===== config.mk =====
export PLATFORM = asap7
export DESIGN_NAME = rob_param_nw
export DESIGN_NICKNAME = d
export VERILOG_FILES = /design/src/rtl/rob_param_nw_pkg.sv /design/src/rtl/rob_param_nw_ptr_ctrl.sv /design/src/rtl/rob_param_nw.sv
export SDC_FILE = /design/constraint.sdc
export NUM_CORES = 2
export LEC_CHECK = 0
export BUFFER_PORTS_ARGS = -buffer_cell BUFx4_ASAP7_75t_R
export CORE_MARGIN = 1.5
export CORE_UTILIZATION = 30
export CORNER = TC
export CTS_BUF_LIST = BUFx4_ASAP7_75t_R BUFx8_ASAP7_75t_R
export DETAILED_ROUTE_END_ITERATION = 7
export GPL_ROUTABILITY_DRIVEN = 0
export GPL_TIMING_DRIVEN = 0
export PLACE_DENSITY = 0.44
export RECOVER_POWER = 25
export SLEW_MARGIN = 0
export SYNTH_ARGS = -nofsm -noshare
export SYNTH_HDL_FRONTEND = slang
export SYNTH_SLANG_ARGS = --single-unit

===== constraint.sdc =====
# times in ps, capacitances in fF
create_clock -name Clk -period 855 [get_ports Clk]
set_input_delay 171 -clock Clk [delete_from_list [all_inputs] [get_ports Clk]]
set_output_delay 171 -clock Clk [all_outputs]
set_load 0.5 [all_outputs]

===== src/rtl/rob_param_nw_pkg.sv =====
`default_nettype none
// ============================================================================
//  Module  : rob_pkg
//  Brief   : Shared types, constants and helpers for the reorder buffer.
//  Rev     : 1.0  initial release
// ============================================================================
package rob_pkg;

   // Default-configuration geometry (32-entry ROB)
   localparam int DEF_DEPTH  = 32;
   localparam int TAG_W      = $clog2(DEF_DEPTH);
   localparam int PTR_W      = TAG_W + 1;
   localparam int DEF_ARCH_W = 5;
   localparam int DEF_PHY_W  = 6;
   localparam int DEF_ADDR_W = 32;

   // Entry layout at default widths; the top builds the same layout from its parameters
   typedef struct packed {
      logic                  cmpl;
      logic                  regw;
      logic [DEF_ARCH_W-1:0] rd;
      logic [DEF_PHY_W-1:0]  cur;
      logic [DEF_PHY_W-1:0]  prev;
      logic                  sw;
      logic [DEF_ADDR_W-1:0] addr;
   } rob_entry_t;

   // True when tag lies in the live window [rd, wr); pointers carry the wrap bit
   function automatic logic in_window(input int unsigned tag, input int unsigned rd,
                                      input int unsigned wr, input int unsigned depth);
      int unsigned w_off;
      int unsigned w_occ;
      w_off = (tag - rd) & (depth - 1);
      w_occ = (wr - rd) & (2 * depth - 1);
      return w_off < w_occ;
   endfunction

endpackage
`default_nettype wire


===== src/rtl/rob_param_nw_ptr_ctrl.sv =====
`default_nettype none
// ============================================================================
//  Module  : rob_ptr_ctrl
//  Brief   : Head/tail pointers, full/empty, flush rollback and replicated
//            head-pointer registers for the reorder buffer.
//  Rev     : 1.0  initial release
// ============================================================================
module rob_ptr_ctrl
   import rob_pkg::*;
#(
   parameter int DEPTH     = DEF_DEPTH,
   parameter int NUM_TOPCP = 10,
   parameter int IDX_W     = $clog2(DEPTH),
   parameter int PTR_BITS  = IDX_W + 1
)(
   input  logic                          clk,
   input  logic                          rst,
   input  logic                          i_dispatch,
   input  logic                          i_commit,
   input  logic                          i_flush,
   input  logic [IDX_W-1:0]              i_flush_tag,
   output logic [PTR_BITS-1:0]           o_rd_ptr,
   output logic [PTR_BITS-1:0]           o_wr_ptr,
   output logic                          o_empty,
   output logic                          o_full,
   output logic [NUM_TOPCP*PTR_BITS-1:0] o_top_ptr
);

   logic [PTR_BITS-1:0] r_rd;
   logic [PTR_BITS-1:0] r_wr;
   logic [PTR_BITS-1:0] w_rd_nxt;
   logic [PTR_BITS-1:0] w_wr_nxt;
   logic                w_full_raw;

   assign o_rd_ptr   = r_rd;
   assign o_wr_ptr   = r_wr;
   assign o_empty    = (r_rd == r_wr);
   assign w_full_raw = ((r_rd ^ r_wr) == {1'b1, {IDX_W{1'b0}}});
   // A retiring head frees a slot in the same cycle, so full drops with commit
   assign o_full     = w_full_raw && !i_commit;

   // Next-pointer logic: flush rollback has priority over dispatch
   always_comb begin
      w_rd_nxt = i_commit ? r_rd + 1'b1 : r_rd;
      w_wr_nxt = r_wr;
      if (i_flush) begin
         // Rolling back to an index at or below the tail stays in the same lap
         w_wr_nxt = {(i_flush_tag <= r_wr[IDX_W-1:0]) ? r_wr[IDX_W] : ~r_wr[IDX_W],
                     i_flush_tag};
      end else if (i_dispatch) begin
         w_wr_nxt = r_wr + 1'b1;
      end
   end

   // Pointer registers
   always_ff @(posedge clk or posedge rst) begin
      if (rst) begin
         r_rd <= '0;
         r_wr <= '0;
      end else begin
         r_rd <= w_rd_nxt;
         r_wr <= w_wr_nxt;
      end
   end

   // Independent head-pointer copies, one register set per fan-out consumer
   for (genvar g = 0; g < NUM_TOPCP; g++) begin : g_topcp
      logic [PTR_BITS-1:0] r_top;
      // Copy tracks the head pointer
      always_ff @(posedge clk or posedge rst) begin
         if (rst)           r_top <= '0;
         else if (i_commit) r_top <= r_rd + 1'b1;
      end
      assign o_top_ptr[g*PTR_BITS +: PTR_BITS] = r_top;
   end

endmodule
`default_nettype wire


===== src/rtl/rob_param_nw.sv =====
`default_nettype none
// ============================================================================
//  Module  : rob_param_nw
//  Brief   : Parametrised reorder buffer: in-order allocate, out-of-order
//            completion from NUM_CDB buses, in-order commit, flush rollback.
//  Config  : define ROB_OCCUPANCY_EN to add Rob_Count / Rob_AlmostFull.
//  Rev     : 1.0  initial release
// ============================================================================
module rob_param_nw
   import rob_pkg::*;
#(
   parameter int DEPTH     = DEF_DEPTH,
   parameter int ARCH_W    = DEF_ARCH_W,
   parameter int PHY_W     = DEF_PHY_W,
   parameter int ADDR_W    = DEF_ADDR_W,
   parameter int NUM_CDB   = 1,
   parameter int NUM_TOPCP = 10,
   parameter int IDX_W     = $clog2(DEPTH),
   parameter int PTR_BITS  = IDX_W + 1
)(
   input  logic                          Clk,
   input  logic                          Reset,
   input  logic                          Dis_InstValid,
   input  logic                          Dis_InstSw,
   input  logic                          Dis_RegWrite,
   input  logic [ARCH_W-1:0]             Dis_RobRdAddr,
   input  logic [PHY_W-1:0]              Dis_NewRdPhyAddr,
   input  logic [PHY_W-1:0]              Dis_PrevPhyAddr,
   input  logic [PHY_W-1:0]              Dis_SwRtPhyAddr,
   output logic                          Rob_Full,
   output logic [IDX_W-1:0]              Rob_BottomPtr,
   input  logic [NUM_CDB-1:0]            Cdb_Valid,
   input  logic [NUM_CDB*IDX_W-1:0]      Cdb_RobTag,
   input  logic [NUM_CDB*ADDR_W-1:0]     Cdb_SwAddr,
   input  logic                          Cdb_Flush,
   input  logic [IDX_W-1:0]              Cfc_RobTag,
   input  logic                          SB_Full,
   output logic                          Rob_Commit,
   output logic                          Rob_CommitMemWrite,
   output logic [ADDR_W-1:0]             Rob_SwAddr,
   output logic                          Rob_CommitRegWrite,
   output logic [ARCH_W-1:0]             Rob_CommitRdAddr,
   output logic [PHY_W-1:0]              Rob_CommitCurrPhyAddr,
   output logic [PHY_W-1:0]              Rob_CommitPrePhyAddr,
`ifdef ROB_OCCUPANCY_EN
   output logic [PTR_BITS-1:0]           Rob_Count,
   output logic                          Rob_AlmostFull,
`endif
   output logic [NUM_TOPCP*PTR_BITS-1:0] Rob_TopPtr
);

   // Payload fields; completion bits are kept apart so only they carry reset
   typedef struct packed {
      logic              regw;
      logic [ARCH_W-1:0] rd;
      logic [PHY_W-1:0]  cur;
      logic [PHY_W-1:0]  prev;
      logic              sw;
      logic [ADDR_W-1:0] addr;
   } entry_t;

   entry_t              r_ent [DEPTH];
   logic [DEPTH-1:0]    r_cmpl;

   logic [PTR_BITS-1:0] w_rd;
   logic [PTR_BITS-1:0] w_wr;
   logic [IDX_W-1:0]    w_rd_idx;
   logic [IDX_W-1:0]    w_wr_idx;
   logic                w_empty;
   logic                w_dis_acc;
   entry_t              w_head;
   logic [NUM_CDB-1:0]  w_cdb_ok;
   logic [IDX_W-1:0]    w_cdb_tag  [NUM_CDB];
   logic [ADDR_W-1:0]   w_cdb_addr [NUM_CDB];

   rob_ptr_ctrl #(
      .DEPTH     (DEPTH),
      .NUM_TOPCP (NUM_TOPCP),
      .IDX_W     (IDX_W),
      .PTR_BITS  (PTR_BITS)
   ) u_ptr (
      .clk         (Clk),
      .rst         (Reset),
      .i_dispatch  (w_dis_acc),
      .i_commit    (Rob_Commit),
      .i_flush     (Cdb_Flush),
      .i_flush_tag (Cfc_RobTag),
      .o_rd_ptr    (w_rd),
      .o_wr_ptr    (w_wr),
      .o_empty     (w_empty),
      .o_full      (Rob_Full),
      .o_top_ptr   (Rob_TopPtr)
   );

   assign w_rd_idx      = w_rd[IDX_W-1:0];
   assign w_wr_idx      = w_wr[IDX_W-1:0];
   assign Rob_BottomPtr = w_wr_idx;
   assign w_dis_acc     = Dis_InstValid && !Cdb_Flush && !Rob_Full;

   // Per-bus unpacking; tags outside the live window are ignored
   for (genvar b = 0; b < NUM_CDB; b++) begin : g_cdb
      assign w_cdb_tag[b]  = Cdb_RobTag[b*IDX_W +: IDX_W];
      assign w_cdb_addr[b] = Cdb_SwAddr[b*ADDR_W +: ADDR_W];
      assign w_cdb_ok[b]   = Cdb_Valid[b] && !Cdb_Flush &&
                             in_window(32'(w_cdb_tag[b]), 32'(w_rd), 32'(w_wr), DEPTH);
   end

   // Completion bits: set by CDB, cleared when the slot is reallocated
   always_ff @(posedge Clk or posedge Reset) begin
      if (Reset) begin
         r_cmpl <= '0;
      end else begin
         for (int b = 0; b < NUM_CDB; b++) begin
            if (w_cdb_ok[b]) r_cmpl[w_cdb_tag[b]] <= 1'b1;
         end
         if (w_dis_acc) r_cmpl[w_wr_idx] <= 1'b0;
      end
   end

   // Payload write: dispatch fields and store addresses (lowest bus written last wins)
   always_ff @(posedge Clk) begin
      for (int b = NUM_CDB - 1; b >= 0; b--) begin
         if (w_cdb_ok[b] && r_ent[w_cdb_tag[b]].sw) r_ent[w_cdb_tag[b]].addr <= w_cdb_addr[b];
      end
      if (w_dis_acc) begin
         r_ent[w_wr_idx].regw <= Dis_RegWrite && !Dis_InstSw;
         r_ent[w_wr_idx].rd   <= Dis_RobRdAddr;
         r_ent[w_wr_idx].cur  <= Dis_InstSw ? Dis_SwRtPhyAddr : Dis_NewRdPhyAddr;
         r_ent[w_wr_idx].prev <= Dis_PrevPhyAddr;
         r_ent[w_wr_idx].sw   <= Dis_InstSw;
      end
   end

   // Commit decision and head-entry output muxing
   always_comb begin
      w_head                = r_ent[w_rd_idx];
      Rob_Commit            = !w_empty && r_cmpl[w_rd_idx] && !(w_head.sw && SB_Full);
      Rob_CommitMemWrite    = Rob_Commit && w_head.sw;
      Rob_SwAddr            = w_head.addr;
      Rob_CommitRegWrite    = w_head.regw;
      Rob_CommitRdAddr      = w_head.rd;
      Rob_CommitCurrPhyAddr = w_head.cur;
      Rob_CommitPrePhyAddr  = w_head.prev;
   end

`ifdef ROB_OCCUPANCY_EN
   // Occupancy from pointer distance; wrap bit makes DEPTH representable
   always_comb begin
      Rob_Count      = w_wr - w_rd;
      Rob_AlmostFull = (Rob_Count >= PTR_BITS'(DEPTH - 2));
   end
`endif

endmodule
`default_nettype wire


## Yosys cells after proc, flatten, opt, wreduce, memory -nomap -nowiden

Memories as Yosys holds them, arrays and structs flattened.
Index checks and enable logic that the tools add are counted.

- Reduce and logical (&&, ||, !) cells: 21
- Add/sub/neg operators: 4
- Multiplexer cells: 16
- Equality and inequality tests: 3
- Magnitude comparators: 7
- Bitwise operators: 5

Operators with widths:

| cell | number |
|---|---|
| 32-bit 2-to-1 mux | 2 |
| 32-bit bitwise AND | 1 |
| 32-bit inverter | 1 |
| 32-bit bitwise OR | 1 |
| 5-bit by 6-bit < comparator with 1-bit output, second input constant | 3 |
| 6-bit 2-to-1 mux | 3 |
| 1-bit logical AND | 13 |
| 6-bit by 1-bit adder with 6-bit output, second input constant | 2 |
| 1-bit demux with 5-bit select | 2 |
| 5-bit by 1-bit greater-or-equal comparator with 1-bit output, second input constant | 2 |
| 1-bit 2-to-1 mux | 8 |
| 6-bit == test | 1 |
| 6-bit == test, second input constant | 1 |
| 1-bit logical NOT | 6 |
| 5-bit by 6-bit < comparator with 1-bit output | 1 |
| 6-bit subtractor | 1 |
| 6-bit XOR | 1 |
| 1-bit binary-select mux with 5-bit select | 1 |
| 5-bit less-or-equal comparator | 1 |
| 5-bit subtractor | 1 |
| 2-bit inequality test, second input constant | 1 |
| 2-bit AND reduction | 1 |
| 2-bit nonzero test | 1 |
| 1-bit inverter | 1 |

- Logic and storage cells: 61
- Memories kept: 1
- Memory bits (writable): 1632
- Flip-flop bits (word level): 44

Memory list:

| name | depth | bits a word | rd ports | clocked after Yosys merged registers in | wr ports | line | source |
|---|---|---|---|---|---|---|---|
| r_ent | 32 | 51 | 2 | 0 | 2 | rob_param_nw.sv:62 | `entry_t r_ent [DEPTH];` |

## Depth between registers and ports, before layout

- Depth in word-level cells: 10
- Gate-level depth with buffers: 19
- Gate-level depth less buffers: 11

## Hierarchy

Synthesis repeated with hierarchy kept, for this count alone.

- Cells, all modules: 9859
- Area, all modules: 1201.946 um2

By module, submodules not included:

| module | sequential area each (um2) | area each (um2) | instances | cells each |
|---|---|---|---|---|
| rob_param_nw | 488.022 | 1185.135 | 1 | 9709 |
| rob_ptr_ctrl | 4.549 | 16.811 | 1 | 150 |

## Worst setup path before layout

No wires, ideal clock.

- Path kind: flip-flop to flip-flop
- Start point: register u_ptr.g_topcp[8].r_top[0] (netlist name)
- End point: memory r_ent[17][11] (netlist name)
- Data required time: 837.0 ps
- Library setup time: 18.0 ps
- Stages on the path, launching flop included: 20
- Clock period less this slack: 654.0 ps
- Slack: 201.0 ps
- Data arrival time: 636.1 ps
- Path through: DFFASRHQNx1 > INVx2 > BUFx2 > BUFx2 > BUFx2 > BUFx2 > BUFx2 > AND2x2 > FAx1 > INVx1 > AO22x1 > AO22x1 > AO32x1 > AO221x1 > BUFx2 > AO21x1 > BUFx3 > BUFx3 > NAND2x1 > OA21x2

RTL lines:

| element | line |
|---|---|
| end: declaration | rob_param_nw.sv:62 |

==> results_dict.tcl <==
set metrics [dict create \
    ant_nets 0 \
    rows 232 \
    dp_hpwl_um 45500 \
    port-buffer-count 188 \
    slew_viol_final 0 \
    ctsLongestPathBuffers 4 \
    finalSetupTns_ps 0 \
    viasPerCell 9.59 \
    clk_pin_slew_ps 17 \
    fmax_mhz 1170 \
    drt_wl_total_um 61800 \
    worstPathCellList "BUFx3 -> INVx2 -> BUFx4f -> BUFx2 -> BUFx4f -> BUFx6f -> AND2x2 -> FAx1 -> INVx1 -> AO22x1 -> AO22x1 -> AO32x1 -> AO221x2 -> AOI211x1 -> BUFx3 -> BUFx4f -> BUFx3 -> AND3x1 -> AO21x1" \
    cts_hold_buf 0 \
    hold_violations 0 \
    core_mm2 0.00394 \
    cp_top_family "buffers and inverters" \
    worstReg2RegEnd "r_ent[23][25]" \
    slowest_stage "DFFASRHQNx1" \
    finalCriticalPeriod_ps 854 \
    p_total_uw 12300 \
    worstSetupPathType "register to register" \
    startpoint "u_ptr.g_topcp[8].r_top[0]" \
    drc_errors 0 \
    slowest_delay_ps 65 \
    synth_area_mm2 0.00119 \
    r2r-start "u_ptr.g_topcp[8].r_top[0]" \
    final_cells 10900 \
    yosysUniqueCellTypes 45 \
    grt-ovfl-total 0 \
    pin_count 191 \
    worstPathRequired_ps 976 \
    worst-path-stages 19 \
    root_buffer "BUFx8" \
    tightest_slew_ps 253 \
    synth_ff_type "DFFHQNx1" \
    avgSynthCellArea_um2 0.124 \
    cts_sinks 1676 \
    cp_max_fo 19 \
    postSynthCellCount 9585 \
    hold_class "register to register" \
    ir_drop_uv 3070 \
    drt_iter0_drc 2319 \
    cts_tree "done" \
    die_w_um 65.9 \
    max_cap_violations 0 \
    diodes 0 \
    seq_area_frac_synth 0.415 \
    die_area_mm2 0.00434 \
    grt_usage 0.162 \
    cts_max_level 4 \
    grt_pass1_wl_um 76100 \
    nets 10100 \
    p_leak_uw 1.21 \
    reg2reg_depth 19 \
    crit_buf_inv 10 \
    initial_core_util 0.302 \
    die_h_um 65.9 \
    drive_above_1_share 0.384 \
    rrSetupSlack_ps 1 \
    clock_latency_ps 138 \
    crit_path_end "r_ent[23][25]" \
    drtPass1Iterations 8 \
    synth_top_cell_by_area "DFFHQNx1" \
    fin_crit_sh 0.999 \
    wl_per_cell_um 5.67 \
    arrival_ps 975 \
    startpoint_type "register" \
    final-setup-viol-count 0 \
    grt_pass1_vias 80900 \
    area_growth_syn_to_layout_pct 8.35 \
    place_inst 10500 \
    ys_ff_latch 1676 \
    synth_top_area_frac 0.401 \
    grt_start_max_net_pins 26 \
    ys_warn_count 1 \
    hold_ws_ps 54.0 \
    vias 104000 \
    relSlewSlack 0.208 \
    power_density_mw_per_mm2 9580 \
    async_reset_ff_frac 0.0263 \
    numCtsBuffers 215 \
    cp-end-kind "register" \
    finClkSkew_ps 13.1 \
    rsz0062_at_grt "true" \
    status "finished clean" \
    synthTopCellsByArea "DFFHQNx1 40%, NAND2x1 14%, OA21x2 11%" \
]
==> cells in the final DEF, fill, tap and decap left out, types with 10 or more instances in the layout <==
cell / netlist / final
AND2x2: 263 / 263
AND3x1: 544 / 544
AND4x1: 19 / 19
AO21x1: 757 / 757
AOI21x1: 30 / 30
BUFx2: 802 / 789
BUFx3: 155 / 168
BUFx4: 0 / 281
BUFx4f: 13 / 21
BUFx6f: 19 / 11
BUFx8: 0 / 265
DFFASRHQNx1: 44 / 44
DFFHQNx1: 1632 / 1632
INVx1: 788 / 793
INVx2: 8 / 10
MAJx2: 10 / 10
NAND2x1: 1847 / 1847
NOR2x1: 52 / 52
OA211x2: 730 / 730
OA21x2: 1270 / 1270
OAI21x1: 37 / 37
OR2x2: 45 / 45
OR3x1: 423 / 423
OR4x1: 25 / 25
TIEHIx1: 1 / 44
XNOR2x2: 16 / 16
==> kinds of logic (layout without fill, tap and decap cells) <==
group,count (synthesis),in the layout,share of synthesized area
buffers and inverters,1786,2351,0.0938
adder cells (fa/ha/maj),12,12,0.00145
AND/OR/NAND/NOR,3231,3231,0.239
AO/OA/AOI/OAI,2858,2858,0.248
other,1,44,0.0000368
flip-flops,1676,1676,0.415
XOR/XNOR,21,21,0.00285
==> cell type report <==
cell class / count / area, µm²
plain buffers: 986 / 76.6
clock inverters: 15 / 1.14
tie cells: 44 / 1.92
repair buffers: 196 / 20.0
well taps: 698 / 20.4
flip-flops and latches: 1676 / 493
multi-input cells: 6122 / 583
fillers: 18900 / 2650
inverters: 797 / 34.9
clock buffers: 357 / 55.8
==> power breakdown <==
part | leakage, µW | switching, µW | total, µW | internal, µW
sequential | 0.366 | 414 | 3890 | 3480
clock | 0.0755 | 921 | 2160 | 1240
combinational | 0.772 | 3640 | 6270 | 2630
total | 1.21 | 4980 | 12300 | 7350
==> cells in the mapped netlist, types with 5 or more instances <==
cell / number
AND2x2: 263
AND3x1: 544
AND4x1: 19
AO21x1: 757
AO22x1: 5
AOI21x1: 30
BUFx2: 802
BUFx3: 155
BUFx4f: 13
BUFx6f: 19
DFFASRHQNx1: 44
DFFHQNx1: 1632
INVx1: 788
INVx2: 8
MAJx2: 10
NAND2x1: 1847
NOR2x1: 52
OA211x2: 730
OA21x2: 1270
OA31x2: 5
OAI21x1: 37
OR2x2: 45
OR3x1: 423
OR4x1: 25
OR5x1: 5
XNOR2x2: 16
==> timing repair <==
item	CTS	global route
pin swaps	0	2
cloned	1	1
setup endpoints to repair	1104	888
setup buffers	5	0
gates resized for setup	83	41
==> worst min path at each step <==
stage,cells after the start,end,startpoint
final,1,r_ent[5][50],r_ent[5][50]
after global placement,1,r_ent[5][50],r_ent[5][50]
after global routing,2,u_ptr.o_wr_ptr[2],Cfc_RobTag[2]
after detailed placement,1,r_ent[5][50],r_ent[5][50]
after floorplan,1,r_ent[5][50],r_ent[5][50]
after CTS,2,u_ptr.o_wr_ptr[2],Cfc_RobTag[2]
==> sequential cells by signal, indices dropped and copies added (netlist names) <==
| name | flops |
|---|---|
| r_ent | 1632 |
| r_cmpl | 32 |
| u_ptr.o_wr_ptr | 6 |
| u_ptr.g_topcp.r_top | 6 |
==> layer usage <==
metal / track usage / routed length (µm) / up-vias
M1: - / - / 32700
M2: 0.351 / 22400 / 60800
M3: 0.312 / 27800 / 9595
M4: 0.0788 / 8310 / 1276
M5: 0.0489 / 3020 / 55
M6: 0.00245 / 130 / 14
M7: 0.00239 / 106 / -
==> stage by stage <==
| stage | instance area [µm²] | setup WS (ps) | util |
|---|---|---|---|
| 2_1_floorplan | 1190 | 201 | - |
| 3_3_place_gp | 1230 | -101 | 0.312 |
| 3_5_place_dp | 1230 | -104 | 0.312 |
| 4_1_cts | 1290 | 0.367 | 0.327 |
| 5_1_grt | 1290 | -0.112 | 0.327 |
| 6_report | 1290 | 1.14 | 0.327 |
(Power assumes the default switching activity.)
